**src/rtl/segment_decoder_hexa.sv**
```systemverilog
// -----------------------------------------------------------------------------
// segment_decoder_hexa
//
// Purpose:
//   Watches an active-low seven-segment pattern and accepts it once it has been
//   sampled unchanged STABLE_CYCLES times in a row. Each accepted pattern is
//   decoded into a hex digit and offered to a consumer through a one-entry
//   valid/ready output register. The all-off pattern (blank) is accepted
//   silently. Any other pattern that is not a hex glyph is offered with oErr
//   set and oData = 0.
//
// Ports:
//   iClk      in   1  clock; all state updates on the rising edge
//   iRst_n    in   1  synchronous active-low reset
//   iSeg      in   7  segment pattern, active-low, [6:0] = g f e d c b a
//   iReady    in   1  consumer ready (only looked at while a result is pending)
//   oValid    out  1  decoded result pending
//   oData     out  4  decoded hex digit
//   oErr      out  1  pending result is not a legal glyph (qualifies oValid)
//   oOverrun  out  1  sticky: a pattern was accepted while a result was pending
//                     and could not be handed over; cleared only by reset
// -----------------------------------------------------------------------------
module segment_decoder_hexa #(
    parameter int STABLE_CYCLES = 4
) (
    input  logic       iClk,
    input  logic       iRst_n,
    input  logic [6:0] iSeg,
    input  logic       iReady,
    output logic       oValid,
    output logic [3:0] oData,
    output logic       oErr,
    output logic       oOverrun
);

    localparam logic [3:0] RUN_MAX = 4'(STABLE_CYCLES);
    localparam logic [6:0] BLANK   = 7'b1111111;

    // Glyph table, digit 0 in the least significant 7 bits.
    localparam logic [16*7-1:0] GLYPHS = {
        7'b0001110,  // F
        7'b0000110,  // E
        7'b0100001,  // D
        7'b1000110,  // C
        7'b0000011,  // B
        7'b0001000,  // A
        7'b0011000,  // 9
        7'b0000000,  // 8
        7'b1111000,  // 7
        7'b0000010,  // 6
        7'b0010010,  // 5
        7'b0011001,  // 4
        7'b0110000,  // 3
        7'b0100100,  // 2
        7'b1111001,  // 1
        7'b1000000   // 0
    };

    typedef enum logic {
        S_EMPTY = 1'b0,
        S_FULL  = 1'b1
    } state_t;

    state_t     state_reg, state_next;
    logic [6:0] last_reg;
    logic [3:0] run_reg, run_next;
    logic [3:0] data_reg, data_next;
    logic       err_reg, err_next;
    logic       overrun_reg, overrun_next;

    logic [15:0] match;
    logic [3:0]  dec_data;
    logic        dec_err;
    logic        accept;
    logic        load;

    // ------------------------------------------------------------------
    // Glyph decode of the current input (only used on acceptance, when the
    // input equals the last sample anyway).
    // ------------------------------------------------------------------
    generate
        for (genvar gi = 0; gi < 16; gi++) begin : g_match
            assign match[gi] = (iSeg == GLYPHS[gi*7 +: 7]);
        end
    endgenerate

    always_comb begin
        dec_data = 4'h0;
        dec_err  = ~(|match);
        for (int i = 0; i < 16; i++) begin
            if (match[i]) begin
                dec_data = 4'(i);
            end
        end
    end

    // ------------------------------------------------------------------
    // Stability run counter. It saturates at RUN_MAX, so acceptance fires
    // only on the step into RUN_MAX; a held pattern is not re-accepted until
    // a change restarts the run at 1.
    // ------------------------------------------------------------------
    always_comb begin
        run_next = run_reg;
        if (iSeg != last_reg) begin
            run_next = 4'd1;
        end else if (run_reg != RUN_MAX) begin
            run_next = run_reg + 4'd1;
        end
    end

    assign accept = (run_next == RUN_MAX) && (run_reg != RUN_MAX);
    assign load   = accept && (iSeg != BLANK);

    // ------------------------------------------------------------------
    // State register (plus sampling and datapath registers)
    // ------------------------------------------------------------------
    always_ff @(posedge iClk) begin
        if (!iRst_n) begin
            state_reg   <= S_EMPTY;
            last_reg    <= BLANK;
            run_reg     <= RUN_MAX;
            data_reg    <= 4'h0;
            err_reg     <= 1'b0;
            overrun_reg <= 1'b0;
        end else begin
            state_reg   <= state_next;
            last_reg    <= iSeg;
            run_reg     <= run_next;
            data_reg    <= data_next;
            err_reg     <= err_next;
            overrun_reg <= overrun_next;
        end
    end

    // ------------------------------------------------------------------
    // Next-state logic
    // ------------------------------------------------------------------
    always_comb begin
        state_next   = state_reg;
        data_next    = data_reg;
        err_next     = err_reg;
        overrun_next = overrun_reg;
        case (state_reg)
            S_EMPTY: begin
                if (load) begin
                    state_next = S_FULL;
                    data_next  = dec_data;
                    err_next   = dec_err;
                end
            end
            S_FULL: begin
                if (iReady) begin
                    // Pending result is handed over this cycle; a result
                    // accepted in the same cycle takes its place.
                    if (load) begin
                        data_next = dec_data;
                        err_next  = dec_err;
                    end else begin
                        state_next = S_EMPTY;
                    end
                end else if (load) begin
                    // No room: the new pattern is dropped and flagged.
                    overrun_next = 1'b1;
                end
            end
            default: begin
                state_next = S_EMPTY;
            end
        endcase
    end

    // ------------------------------------------------------------------
    // Output logic: straight from registers, no path from iSeg/iReady.
    // ------------------------------------------------------------------
    always_comb begin
        oValid   = (state_reg == S_FULL);
        oData    = data_reg;
        oErr     = err_reg;
        oOverrun = overrun_reg;
    end

endmodule

```
**config.mk**
```make
export PLATFORM = asap7
export DESIGN_NAME = segment_decoder_hexa
export DESIGN_NICKNAME = d
export VERILOG_FILES = /design/src/rtl/segment_decoder_hexa.sv
export SDC_FILE = /design/constraint.sdc
export NUM_CORES = 1
export LEC_CHECK = 0
export ABC_AREA = 0
export BUFFER_PORTS_ARGS = -buffer_cell BUFx4_ASAP7_75t_R
export CAP_MARGIN = 20
export CORE_UTILIZATION = 55
export CORNER = WC
export CTS_BUF_LIST = BUFx8_ASAP7_75t_R
export DETAILED_ROUTE_END_ITERATION = 16
export GPL_ROUTABILITY_DRIVEN = 0
export PLACE_DENSITY = 0.86
export SYNTH_ARGS = -nofsm -noshare
export SYNTH_HDL_FRONTEND = slang
export SYNTH_SLANG_ARGS = --single-unit
```
**constraint.sdc**
```tcl
# times in ps, capacitances in fF
create_clock -name iClk -period 1093 [get_ports iClk]
set_clock_uncertainty 15 [all_clocks]
set_input_delay 218.6 -clock iClk [delete_from_list [all_inputs] [get_ports iClk]]
set_output_delay 218.6 -clock iClk [all_outputs]
set_load 3 [all_outputs]
```
-- After elaboration in Yosys (flattened, before gate mapping)
Index checks and enable logic that the tools add are counted.
- flip-flop bits (word level): 18
- bits of input ports: 10
- add/subtract/negate cells: 1
- reduce and logical (&&, ||, !) cells: 5
- equality and inequality tests: 20
- multiplexer cells: 26
- bitwise operators: 3
- operators by type and width (operator ; number):
    4-bit 2-to-1 mux ; 17
    7-bit equality test (second input constant) ; 4
    7-bit by 5-bit equality test with 1-bit output (second input constant) ; 3
    7-bit by 6-bit equality test with 1-bit output (second input constant) ; 3
    16-bit OR reduction ; 1
    7-bit by 2-bit equality test with 1-bit output (second input constant) ; 2
    7-bit by 4-bit equality test with 1-bit output (second input constant) ; 2
    4-bit case mux with 2 select lines ; 1
    7-bit by 3-bit equality test with 1-bit output (second input constant) ; 1
    7-bit zero test ; 1
    7-bit inequality test ; 1
    7-bit inequality test (second input constant) ; 1
    1-bit 2-to-1 mux ; 5
    4-bit by 1-bit adder with 4-bit output (second input constant) ; 1
    4-bit by 3-bit equality test with 1-bit output (second input constant) ; 1
    4-bit by 3-bit inequality test with 1-bit output (second input constant) ; 1
    1-bit case mux with 2 select lines ; 2
    1-bit inverter ; 3
    3-bit AND reduction ; 1
    1-bit logical AND ; 2
    2-bit 2-to-1 mux ; 1
    2-bit inequality test (second input constant) ; 1

-- Logic depth before layout (Yosys ltp)
Gate-level depths: netlist of run 1.
- word-level depth: 19
- gate-level depth with buffers: 10
- gate-level depth less buffers: 6

-- Least setup slack after synthesis of run 1
OpenSTA, ideal clock, no wires.
- path type: input-to-reg
- start point: in iSeg[4]
- end point: reg err_reg, in the netlist oErr
- path buffers: 3
- stages: 9
- arrival time: 543.4 ps
- required time: 1049.5 ps
- slack: 506.1 ps
- cell sequence: BUFx6f XOR2x1 AND4x1 AND4x1 BUFx6f AND3x4 BUFx12f AND5x2 OA21x2
- longest elaborated chain between the ends: 8
- elaborated cells on any way between the ends: 27
- ends and longest elaborated chain (element ; line ; text):
    start: declaration ; 28 ; input logic [6:0] iSeg,
    7-bit inequality test ; 104 ; if (iSeg != last_reg) begin
    4-bit 2-to-1 mux ; 104 ;
    4-bit by 3-bit equality test with 1-bit output ; 111 ; assign accept = (run_next == RUN_MAX) && (run_reg != RUN_MAX);
    1-bit logical AND ; 111 ;
    1-bit logical AND ; 112 ; assign load = accept && (iSeg != BLANK);
    1-bit 2-to-1 mux * ; 145, 155 ;
    1-bit 2-to-1 mux ; 152 ; if (iReady) begin
    1-bit case mux with 2 select lines * ; 143 ; case (state_reg)
    end signal: assignment ; 130 ; err_reg <= err_next;
    end: declaration ; 68 ; logic err_reg, err_next;
Every way passes the cells marked *; elsewhere a longest branch is shown, timed or not. The select of a mux whose other input is x is not followed.
A chain may end at the register's enable or synchronous reset.

-- Worst setup path in the final report of run 1
- start point: in iSeg[3]
- end point: reg err_reg, in the netlist oErr
Same word-level chain as after synthesis.

==> tab_implementation.tex, run 1 <==
\begin{tabular}{lr}
\hline
Metric & Value \\
\hline
\multicolumn{2}{l}{\textbf{Place}} \\
Quantity of I/O buffers inserted on ports & 16 \\
Worst slack at placement & 442 ps \\
Detailed placement HPWL & 241 um \\
\multicolumn{2}{l}{\textbf{Clock tree}} \\
Number of levels in the clock H-tree & 1 \\
Count of instances resized after the clock tree is built & 0 \\
Hold\_buf cts & 0 \\
Number of clock sinks & 18 \\
Clock buffer depth & 2 \\
\# Post-CTS Setup Buffers & 0 \\
Clock-pin slew of the registers on the worst-case setup and hold paths & 20 ps \\
Number of buffers created by CTS & 3 \\
Clock insertion delay at the later pin of the skew report & just over 60 ps \\
Buffer type at the clock tree root & BUFx8 \\
Clock tree from TritonCTS & done \\
\multicolumn{2}{l}{\textbf{Yosys}} \\
Number of warnings reported in the yosys synthesis log & 1 \\
Library cells used by synthesis & 32 \\
Total nets after synthesis & 161 \\
Summed instance area of the synthesized netlist & between 15 and 20 um\^{}2 \\
Synthesis-stage register bit count & 18 \\
Share of synthesized area occupied by flip-flops and latches & 28.3\% \\
Number of cells produced by synthesis & $\sim$150 \\
Share of flip-flops with an asynchronous set or reset & 0\% \\
Top\_reg\_cell synth & DFFHQNx1 \\
Mean instance size in the synthesized netlist & between 0.1 and 0.15 um\^{}2 \\
\multicolumn{2}{l}{\textbf{STA}} \\
Max frequency & 1.73 GHz \\
Fraction of the cycle the final worst path needs & between 50\% and 60\% \\
Final-layout setup total negative slack & 0 ps \\
Crit path time final & a little under 600 ps \\
Number of max-slew violations in the final report & 0 \\
Post-route setup slack & 515 ps \\
Relative slew slack & 69.9\% \\
Setup-violating endpoint count in the final report & 0 \\
Worst-margin pin slew & 96.2 ps \\
Final hold viol count & 0 \\
Setup repair after global routing missed its margin & no \\
\multicolumn{2}{l}{\textbf{Routing}} \\
Total length of routed M4 wires & $\sim$22 um \\
Sum of routed wire length over all layers & approximately 310 um \\
Drt via density & 6.64 \\
DRT iter0 DRCs & 31 \\
Detailed-router iteration count before antenna repair & 3 \\
Vias after detailed routing & 1315 \\
Wire length on M2 & 103 um \\
DR WL M3 & 169 um \\
DRC errors left & 0 \\
Average wire per cell in the routed design & 1.59 um \\
Post-DRT Antenna Nets & 0 \\
\multicolumn{2}{l}{\textbf{Floorplanning}} \\
Die outline width & approximately 7.8 um \\
Num rows & 21 \\
Area of the core & 32.5 um\^{}2 \\
DIE HEIGHT & 7.80 um \\
Top-level port count & 17 \\
DIE AREA & 60.9 um\^{}2 \\
Starting Density & 57.1\% \\
\multicolumn{2}{l}{\textbf{Setup path}} \\
Arr. time, crit path & 607 ps \\
Kind of start point of the critical path & input pin \\
Worst Path Class, Setup & in -> reg \\
CP Capture Type & flip-flop \\
Worst Path Required & 1122 ps \\
CP max FO & 12 \\
\multicolumn{2}{l}{\textbf{Finish}} \\
Final net count & 168 \\
Final antenna diode count & 0 \\
Growth of design area from synthesis to finish & 9.92\% \\
Share of layout cells above drive strength 1 & 34.0\% \\
Filler cells & 164 \\
Commonest non-fill, non-tap cells in the layout & NAND2x1, DFFHQNx1, INVx1 \\
Largest register FFs & 7 \\
\multicolumn{2}{l}{\textbf{GRT}} \\
Vias in the first global route & 1240 \\
Global-route wire length before repair & 522 um \\
Total overflow reported by the global router & 0 \\
GR Util All Layers & 6.65\% \\
Pin count of the biggest net entering global routing & 19 \\
\multicolumn{2}{l}{\textbf{Power}} \\
Static leakage & roughly 260 nW \\
Power consumption & 0.0336 mW \\
Max rail drop VDD & $\sim$1.4 mV \\
Power per cell area & 1650 nW/um\^{}2 \\
\multicolumn{2}{l}{\textbf{Min path}} \\
Hold WC Path Type & reg -> reg \\
\multicolumn{2}{l}{\textbf{Run status}} \\
Run status & completed \\
\multicolumn{2}{l}{\textbf{Run}} \\
Count of maximum capacitance violations & 0 \\
\hline
\end{tabular}
## final timing paths
path	from	to	slack (ps)	cells after the start
setup / recovery	iSeg[3]	oErr	515	7
hold / removal	oData[0]	oData[0]	90	3
setup reg to reg	last_reg[3]	oErr	645	6
hold reg to reg	oData[0]	oData[0]	90	3
## cells in the mapped netlist (5+ instances only)
library cell  count  area share [%]
BUFx2             8             3.1
NAND2x1          18             8.5
AND4x1            6             3.3
NOR2x1            5             2.4
OA211x2           5             3.1
OR4x1             5             2.8
AO21x1            7             3.3
DFFHQNx1         18              28
INVx1            17             4.0
XOR2x2            7             6.1
OR3x1            11             5.2
AND3x1            7             3.3
## metal layers
layer,vias up,GRT usage [%],part of all wire (%)
M7,-,0,0
M6,0,0,0
M5,0,3.10,5.7
M4,15,0.764,7.0
M3,81,14.6,54
M2,698,13.8,33
M1,521,-,-
## stage by stage
step                      instances  util, %  cell area (um^2)  hold slack [ps]
after global routing            198     62.7              20.4             97.5
after detailed placement        195     61.1              19.8             88.5
final                           198     62.7              20.4             89.8
after CTS                       198     62.7              20.4             90.4
after floorplan                 151        -              18.5             92.9
after global placement          195     61.1              19.8             87.7
## worst max-delay path: stages
cell and delay [ps]:
BUFx4 47, XOR2x2 55, AND4x1 44, AND4x1 84
AND3x4 67, AND5x2 57, OA21x2 32
## power by group
group | internal (mW) | switching, mW
logic | 0.00267 | 0.00299
registers | 0.0156 | 0.000328
clock network | 0.00730 | 0.00448
## cell families after synthesis
| group | synth area share (%) |
|---|---|
| simple gates | 36.7 |
| buf+inv | 12.4 |
| compound gates | 12.9 |
| flops | 28.3 |
| xor+xnor | 9.69 |
## cell type report
| type | instances | area, um^2 | share of cell area (%) |
|---|---|---|---|
| clock buffer | 3 | 0.525 | 2.58 |
| sequential | 18 | 5.25 | 25.8 |
| inverter | 17 | 0.744 | 3.65 |
| tap | 42 | 1.22 | 6.02 |
| multi-input combinational | 102 | 11.0 | 53.9 |
| timing repair buffer | 16 | 1.63 | 8.02 |
(Power assumes the default switching activity.)
==> run 2: changes to the inputs <==
--- a/config.mk
+++ b/config.mk
@@ -8,12 +8,12 @@
 export ABC_AREA = 0
 export BUFFER_PORTS_ARGS = -buffer_cell BUFx4_ASAP7_75t_R
 export CAP_MARGIN = 20
-export CORE_UTILIZATION = 55
+export CORE_UTILIZATION = 54
 export CORNER = WC
 export CTS_BUF_LIST = BUFx8_ASAP7_75t_R
 export DETAILED_ROUTE_END_ITERATION = 16
 export GPL_ROUTABILITY_DRIVEN = 0
-export PLACE_DENSITY = 0.86
+export PLACE_DENSITY = 0.88
 export SYNTH_ARGS = -nofsm -noshare
 export SYNTH_HDL_FRONTEND = slang
 export SYNTH_SLANG_ARGS = --single-unit
==> constraint.sdc (replaced) <==
# times in ps, capacitances in fF
create_clock -name iClk -period 510 [get_ports iClk]
set_clock_uncertainty 15 [all_clocks]
set_input_delay 102 -clock iClk [delete_from_list [all_inputs] [get_ports iClk]]
set_output_delay 102 -clock iClk [all_outputs]
set_load 3 [all_outputs]
==> tab_implementation.tex, run 2 (synthesized netlist as in run 1, its figures left out) <==
\begin{tabular}{lr}
\hline
Metric & Value \\
\hline
\multicolumn{2}{l}{\textbf{Routing}} \\
DRC errors left & 0 (unchanged) \\
Average wire per cell in the routed design & 1.62 um (+2.4\%) \\
Drt via density & 6.77 (+2.0\%) \\
Detailed-router iteration count before antenna repair & 2 (-1) \\
Sum of routed wire length over all layers & 328 um (+4.5\%) \\
Post-DRT Antenna Nets & 0 (unchanged) \\
Vias after detailed routing & 1368 (+4.0\%) \\
DRT iter0 DRCs & 31 (unchanged) \\
\multicolumn{2}{l}{\textbf{GRT}} \\
Highest-utilization routing layer at the global route stage & M3 \\
Global routing M3 resource utilization & 14.7\% (+0.12 points) \\
Pin count of the biggest net entering global routing & 19 (unchanged) \\
GR Util All Layers & 6.85\% (+0.21 points) \\
Total overflow reported by the global router & 0 (unchanged) \\
Vias in the first global route & 1259 (+1.5\%) \\
Global-route wire length before repair & 539 um (+3.3\%) \\
GR Layer Usage M4 & 1.04\% (+0.28 points) \\
GR M2 Demand/Resource & 14.1\% (+0.31 points) \\
\multicolumn{2}{l}{\textbf{Clock tree}} \\
Number of clock sinks & 18 (unchanged) \\
Clock buffer depth & 2 (unchanged) \\
Buffer type at the clock tree root & BUFx8 \\
Number of buffers created by CTS & 3 (unchanged) \\
Clock insertion delay at the later pin of the skew report & 62 ps (about the same) \\
\# Post-CTS Setup Buffers & 0 (unchanged) \\
Count of instances resized after the clock tree is built & 0 (unchanged) \\
Clock tree from TritonCTS & done \\
Hold\_buf cts & 0 (unchanged) \\
Clock-pin slew of the registers on the worst-case setup and hold paths & 21 ps (about the same) \\
Number of levels in the clock H-tree & 1 (unchanged) \\
\multicolumn{2}{l}{\textbf{Setup path}} \\
Critical Path Max Stage Delay & 107 ps (+24 ps) \\
Launching element of the worst setup path & run\_reg[0] \\
Arr. time, crit path & 451 ps (-157 ps) \\
Worst Path Required & 539 ps (-583 ps) \\
Depth of the worst register-to-register path & 6 (unchanged) \\
Chain of cells forming the critical path & NOR2x1 > XNOR2x2 > OA211x2 > AND3x4 > NAND2x1 > OA211x2 \\
CP max FO & 7 (-5) \\
Most common cell type on the critical path & OA211x2 \\
CP Capture Type & flip-flop \\
Slowest stage cell on the critical path & DFFHQNx1 \\
Worst Path Class, Setup & reg -> reg \\
Source of the worst register-to-register timing path & run\_reg[0] \\
Kind of start point of the critical path & flip-flop \\
\multicolumn{2}{l}{\textbf{STA}} \\
Crit path time final & between 400 and 500 ps \\
Setup repair after global routing missed its margin & no \\
Final-layout setup total negative slack & 0 ps (unchanged) \\
Setup-violating endpoint count in the final report & 0 (unchanged) \\
Worst-margin pin slew & 83.3 ps (-12.9 ps) \\
Hold Worst Slack & 70.3 ps (-19.5 ps) \\
Number of max-slew violations in the final report & 0 (unchanged) \\
Fraction of the cycle the final worst path needs & approximately 83\% \\
Post-route setup slack & 87.9 ps (-427 ps) \\
Final hold viol count & 0 (unchanged) \\
Relative slew slack & 74.0\% (+4.0 points) \\
Max frequency & 2.37 GHz \\
\multicolumn{2}{l}{\textbf{Run}} \\
Count of maximum capacitance violations & 0 (unchanged) \\
\multicolumn{2}{l}{\textbf{Power}} \\
Power per cell area & 3770 nW/um\^{}2 (+130\%) \\
Max rail drop VDD & 2.62 mV (+92\%) \\
Static leakage & 267 nW (+2.8\%) \\
\multicolumn{2}{l}{\textbf{Finish}} \\
Largest register FFs & 7 (unchanged) \\
Growth of design area from synthesis to finish & 12.0\% \\
Commonest non-fill, non-tap cells in the layout & NAND2x1, DFFHQNx1, INVx1 \\
Fraction of the core area covered by cells at the end of the flow & 63.3\% (+0.62 points) \\
Share of layout cells above drive strength 1 & 35.6\% (+1.7 points) \\
Final antenna diode count & 0 (unchanged) \\
Final net count & 171 (+1.8\%) \\
Final instance area & 20.7 um\^{}2 (+1.9\%) \\
\multicolumn{2}{l}{\textbf{Place}} \\
Quantity of I/O buffers inserted on ports & 16 (unchanged) \\
Detailed placement HPWL & 237 um (-1.5\%) \\
Worst slack at placement & 24.0 ps (-418 ps) \\
Area of placed instances & 20.0 um\^{}2 (+1.1\%) \\
\multicolumn{2}{l}{\textbf{Floorplanning}} \\
DIE AREA & 61.7 um\^{}2 (+1.4\%) \\
Starting Density & 56.5\% (-0.53 points) \\
Die outline width & 7.86 um (+0.68\%) \\
Num rows & 21 (unchanged) \\
DIE HEIGHT & 7.86 um (+0.68\%) \\
Top-level port count & 17 (unchanged) \\
Area of the core & 32.8 um\^{}2 (+0.94\%) \\
\multicolumn{2}{l}{\textbf{Min path}} \\
Min-Delay Startpoint & iRst\_n \\
Hold path cells & 2 (-1) \\
Hold WC Path Type & in -> reg \\
\multicolumn{2}{l}{\textbf{Run status}} \\
Run status & completed \\
\hline
\end{tabular}
run 2: changes by cell type in the layout (fill, tap and decap cells not counted), sizes merged:
cell	delta
BUF	+4
run 2: worst paths after layout:
kind            endpoint  slack (ps)
min reg2reg     oData[0]          89
min          last_reg[4]          70
max             oData[1]          88
max reg2reg     oData[1]          88
run 2: power breakdown:
group | internal, mW | leakage (nW) | switching, mW
sequential | 0.0334 | 51.9 | 0.000688
clock | 0.0208 | 13.2 | 0.0106
combinational | 0.00589 | 202 | 0.00654
total | 0.0601 | 267 | 0.0178
run 2: layout make-up:
class / count / area [um^2]
clock buffers: 4 / 0.700
multi-input cells: 102 / 11.0
inverters: 17 / 0.744
well taps: 42 / 1.22
fillers: 145 / 12.0
flip-flops and latches: 18 / 5.25
repair buffers: 19 / 1.85
run 2: metrics by stage:
stage	total power [mW]	std cells
4_1_cts	0.0782	202
2_1_floorplan	0.0455	151
3_3_place_gp	0.0475	198
6_report	0.0782	202
5_1_grt	0.0802	202
3_5_place_dp	0.0476	198
run 2: worst max-delay path: cells and delay by family (launching register included):
kind	cells	cell delay [ps]
AOI/OAI and AO/OA	2	105
DFF	1	107
and+or+nand+nor	3	112
xor gates and xnor gates	1	63
run 2: routing by layer:
metal	vias to the layer above	routed length (um)
M7	-	0
M6	0	0
M5	0	18
M4	19	34
M3	99	173
M2	721	101
M1	529	-
==> run 3: changes to the inputs <==
--- a/config.mk
+++ b/config.mk
@@ -8,12 +8,12 @@
 export ABC_AREA = 0
 export BUFFER_PORTS_ARGS = -buffer_cell BUFx4_ASAP7_75t_R
 export CAP_MARGIN = 20
-export CORE_UTILIZATION = 54
+export CORE_UTILIZATION = 55
 export CORNER = WC
 export CTS_BUF_LIST = BUFx8_ASAP7_75t_R
 export DETAILED_ROUTE_END_ITERATION = 16
 export GPL_ROUTABILITY_DRIVEN = 0
-export PLACE_DENSITY = 0.88
+export PLACE_DENSITY = 0.86
 export SYNTH_ARGS = -nofsm -noshare
 export SYNTH_HDL_FRONTEND = slang
 export SYNTH_SLANG_ARGS = --single-unit
==> constraint.sdc (replaced) <==
# times in ps, capacitances in fF
create_clock -name iClk -period 400 [get_ports iClk]
set_clock_uncertainty 15 [all_clocks]
set_input_delay 80 -clock iClk [delete_from_list [all_inputs] [get_ports iClk]]
set_output_delay 80 -clock iClk [all_outputs]
set_load 3 [all_outputs]
==> tab_implementation.tex, run 3 (synthesized netlist as in run 1, its figures left out) <==
\begin{tabular}{lr}
\hline
Metric & Value \\
\hline
\multicolumn{2}{l}{\textbf{Finish}} \\
Largest register FFs & 7 (unchanged) \\
Final net count & 198 (+16\%) \\
Growth of design area from synthesis to finish & 25.0\% \\
Final antenna diode count & 0 (unchanged) \\
Most common cell after layout, fill and taps aside & BUFx2 \\
Fraction of the core area covered by cells at the end of the flow & 71.3\% (+8.0 points) \\
Share of layout cells above drive strength 1 & 46.5\% (+11 points) \\
Commonest non-fill, non-tap cells in the layout & BUFx2, DFFHQNx1, NAND2x1 \\
Filler cells & 152 (+4.8\%) \\
\multicolumn{2}{l}{\textbf{Routing}} \\
DRC errors left & 0 (unchanged) \\
Detailed-router iteration count before antenna repair & 3 (+1) \\
Vias after detailed routing & 1382 (+1.0\%) \\
Wire length on M2 & 116 um (+15\%) \\
Drt via density & 6.03 (-11\%) \\
Sum of routed wire length over all layers & 327 um (-0.30\%) \\
Average wire per cell in the routed design & 1.43 um (-12\%) \\
Total length of routed M4 wires & 20 um (-41\%) \\
DR WL M3 & 171 um (-1.2\%) \\
Post-DRT Antenna Nets & 0 (unchanged) \\
Topmost layer with routed signal wires & M5 \\
DRT iter0 DRCs & 23 (-26\%) \\
\multicolumn{2}{l}{\textbf{Clock tree}} \\
Number of buffers created by CTS & 3 (unchanged) \\
Buffer type at the clock tree root & BUFx8 \\
Hold\_buf cts & 0 (unchanged) \\
Number of levels in the clock H-tree & 1 (unchanged) \\
Clock tree from TritonCTS & done \\
Clock buffer depth & 2 (unchanged) \\
Number of clock sinks & 18 (unchanged) \\
Clock-pin slew of the registers on the worst-case setup and hold paths & 21 ps (about the same) \\
Clock insertion delay at the later pin of the skew report & 62 ps (about the same) \\
\multicolumn{2}{l}{\textbf{Floorplanning}} \\
Num rows & 21 (unchanged) \\
Area of the core & 32.5 um\^{}2 (-0.93\%) \\
DIE AREA & 60.9 um\^{}2 (-1.3\%) \\
Top-level port count & 17 (unchanged) \\
DIE HEIGHT & 7.80 um (-0.67\%) \\
Die outline width & 7.80 um (-0.67\%) \\
Starting Density & 57.1\% (+0.53 points) \\
\multicolumn{2}{l}{\textbf{STA}} \\
Final hold viol count & 0 (unchanged) \\
Worst-margin pin slew & 67.2 ps (-16.1 ps) \\
Post-route setup slack & 4.98 ps (-82.9 ps) \\
Setup-violating endpoint count in the final report & 0 (unchanged) \\
Relative slew slack & 79.0\% (+5.0 points) \\
Number of max-slew violations in the final report & 0 (unchanged) \\
Max frequency & 2.53 GHz (+6.9\%) \\
Fraction of the cycle the final worst path needs & 98.8\% (+16 points) \\
Crit path time final & 395 ps (-27.1 ps) \\
Setup repair after global routing missed its margin & yes \\
\multicolumn{2}{l}{\textbf{Power}} \\
Power consumption & 0.103 mW (+32\%) \\
Max rail drop VDD & 4.44 mV (+69\%) \\
Static leakage & 312 nW (+17\%) \\
Power per cell area & 4450 nW/um\^{}2 (+18\%) \\
\multicolumn{2}{l}{\textbf{Run}} \\
Count of maximum capacitance violations & 0 (unchanged) \\
\multicolumn{2}{l}{\textbf{Setup path}} \\
CP max FO & 6 (-1) \\
Worst Path Required & 431 ps (-108 ps) \\
Worst Path Class, Setup & reg -> reg \\
Kind of start point of the critical path & flip-flop \\
Arr. time, crit path & 426 ps (-25 ps) \\
CP Capture Type & flip-flop \\
Source of the worst register-to-register timing path & run\_reg[1] \\
Depth of the worst register-to-register path & 8 (+2) \\
Critical register-to-register path endpoint & oData[3] \\
R2R setup slack & 5 ps (-83 ps) \\
\multicolumn{2}{l}{\textbf{GRT}} \\
Vias in the first global route & 1383 (+9.8\%) \\
Total overflow reported by the global router & 0 (unchanged) \\
Pin count of the biggest net entering global routing & 19 (unchanged) \\
GR Util All Layers & 7.04\% (+0.18 points) \\
Global-route wire length before repair & 550 um (+2.0\%) \\
\multicolumn{2}{l}{\textbf{Min path}} \\
Hold WC Path Type & in -> reg \\
Hold path cells & 2 (unchanged) \\
Min-Delay Startpoint & iRst\_n \\
Endpoint of the worst hold path & last\_reg[0] \\
\multicolumn{2}{l}{\textbf{Place}} \\
Worst slack at placement & -46.0 ps (-70.0 ps) \\
Detailed placement HPWL & 272 um (+15\%) \\
Quantity of I/O buffers inserted on ports & 16 (unchanged) \\
\multicolumn{2}{l}{\textbf{Run status}} \\
Run status & completed \\
\hline
\end{tabular}
## run 3: cell count changes in the layout (fill, tap and decap cells not counted)
cell     change
AND4x1       -1
AND4x2       +1
BUFx2       +16
BUFx3        +8
BUFx6f       +3
INVx1        -1
INVx2        +1
NAND2x1      -1
NAND2x2      +1
## run 3: per-layer routing
layer | track usage [%] | up-vias
M2 | 13.8 | 720
M7 | 0 | -
M6 | 0 | 0
M5 | 3.53 | 0
M4 | 1.25 | 15
M3 | 15.6 | 62
M1 | - | 585
## run 3: power by group
part           internal [mW]  leakage, nW  total [mW]  switching [mW]
combinational         0.0103          247      0.0198         0.00928
sequential            0.0426         51.9      0.0433        0.000625
clock                 0.0265         13.2      0.0398          0.0133
total                 0.0794          312       0.103          0.0232
## run 3: metrics by stage
step / hold slack [ps] / instance area (um^2) / cells / setup TNS, ps
2_1_floorplan: 77.5 / 18.7 / 151 / -133
3_3_place_gp: 87.2 / 22.3 / 225 / -204
3_5_place_dp: 88.9 / 22.3 / 225 / -232
4_1_cts: 45.0 / 23.1 / 229 / 0
5_1_grt: 47.5 / 23.1 / 229 / -7.97
6_report: 46.5 / 23.1 / 229 / 0
## run 3: what timing repair did
| action | CTS | global route |
|---|---|---|
| pin swaps | 0 | 4 |
| setup buffers | 0 | 0 |
| endpoints found under the setup margin | 1 | 4 |
| cloned | 0 | 0 |
| gates resized for setup | 1 | 3 |
## run 3: layout make-up
cell class                      instances  area (um^2)  share of cell area (%)
Clock buffer                            4        0.700                    3.02
Inverter                               17        0.758                    3.28
Multi-Input combinational cell        102         11.1                    47.8
Sequential cell                        18         5.25                    22.7
Tap cell                               42         1.22                    5.29
Timing Repair Buffer                   46         4.16                    18.0
## run 3: critical path, stage by stage (launching register included)
cell and delay (ps):
DFFHQNx1 84, BUFx3 41, NAND2x1 21, OAI21x1 21
OA211x2 67, AND3x4 42, BUFx6f 31, NAND2x1 15
OA211x2 39
## run 3: how the worst max path moves through the flow
stage                     slack (ps)        to       start  depth (start not counted)
final                              5  oData[3]  run_reg[1]                          8
after global routing              -4  oData[3]  run_reg[0]                          7
after CTS                       0.04  oData[1]  run_reg[0]                          7
after detailed placement         -46  oData[2]     iSeg[3]                          8
after global placement           -39      oErr     iSeg[3]                          7
after floorplan                  -42      oErr     iSeg[4]                          9
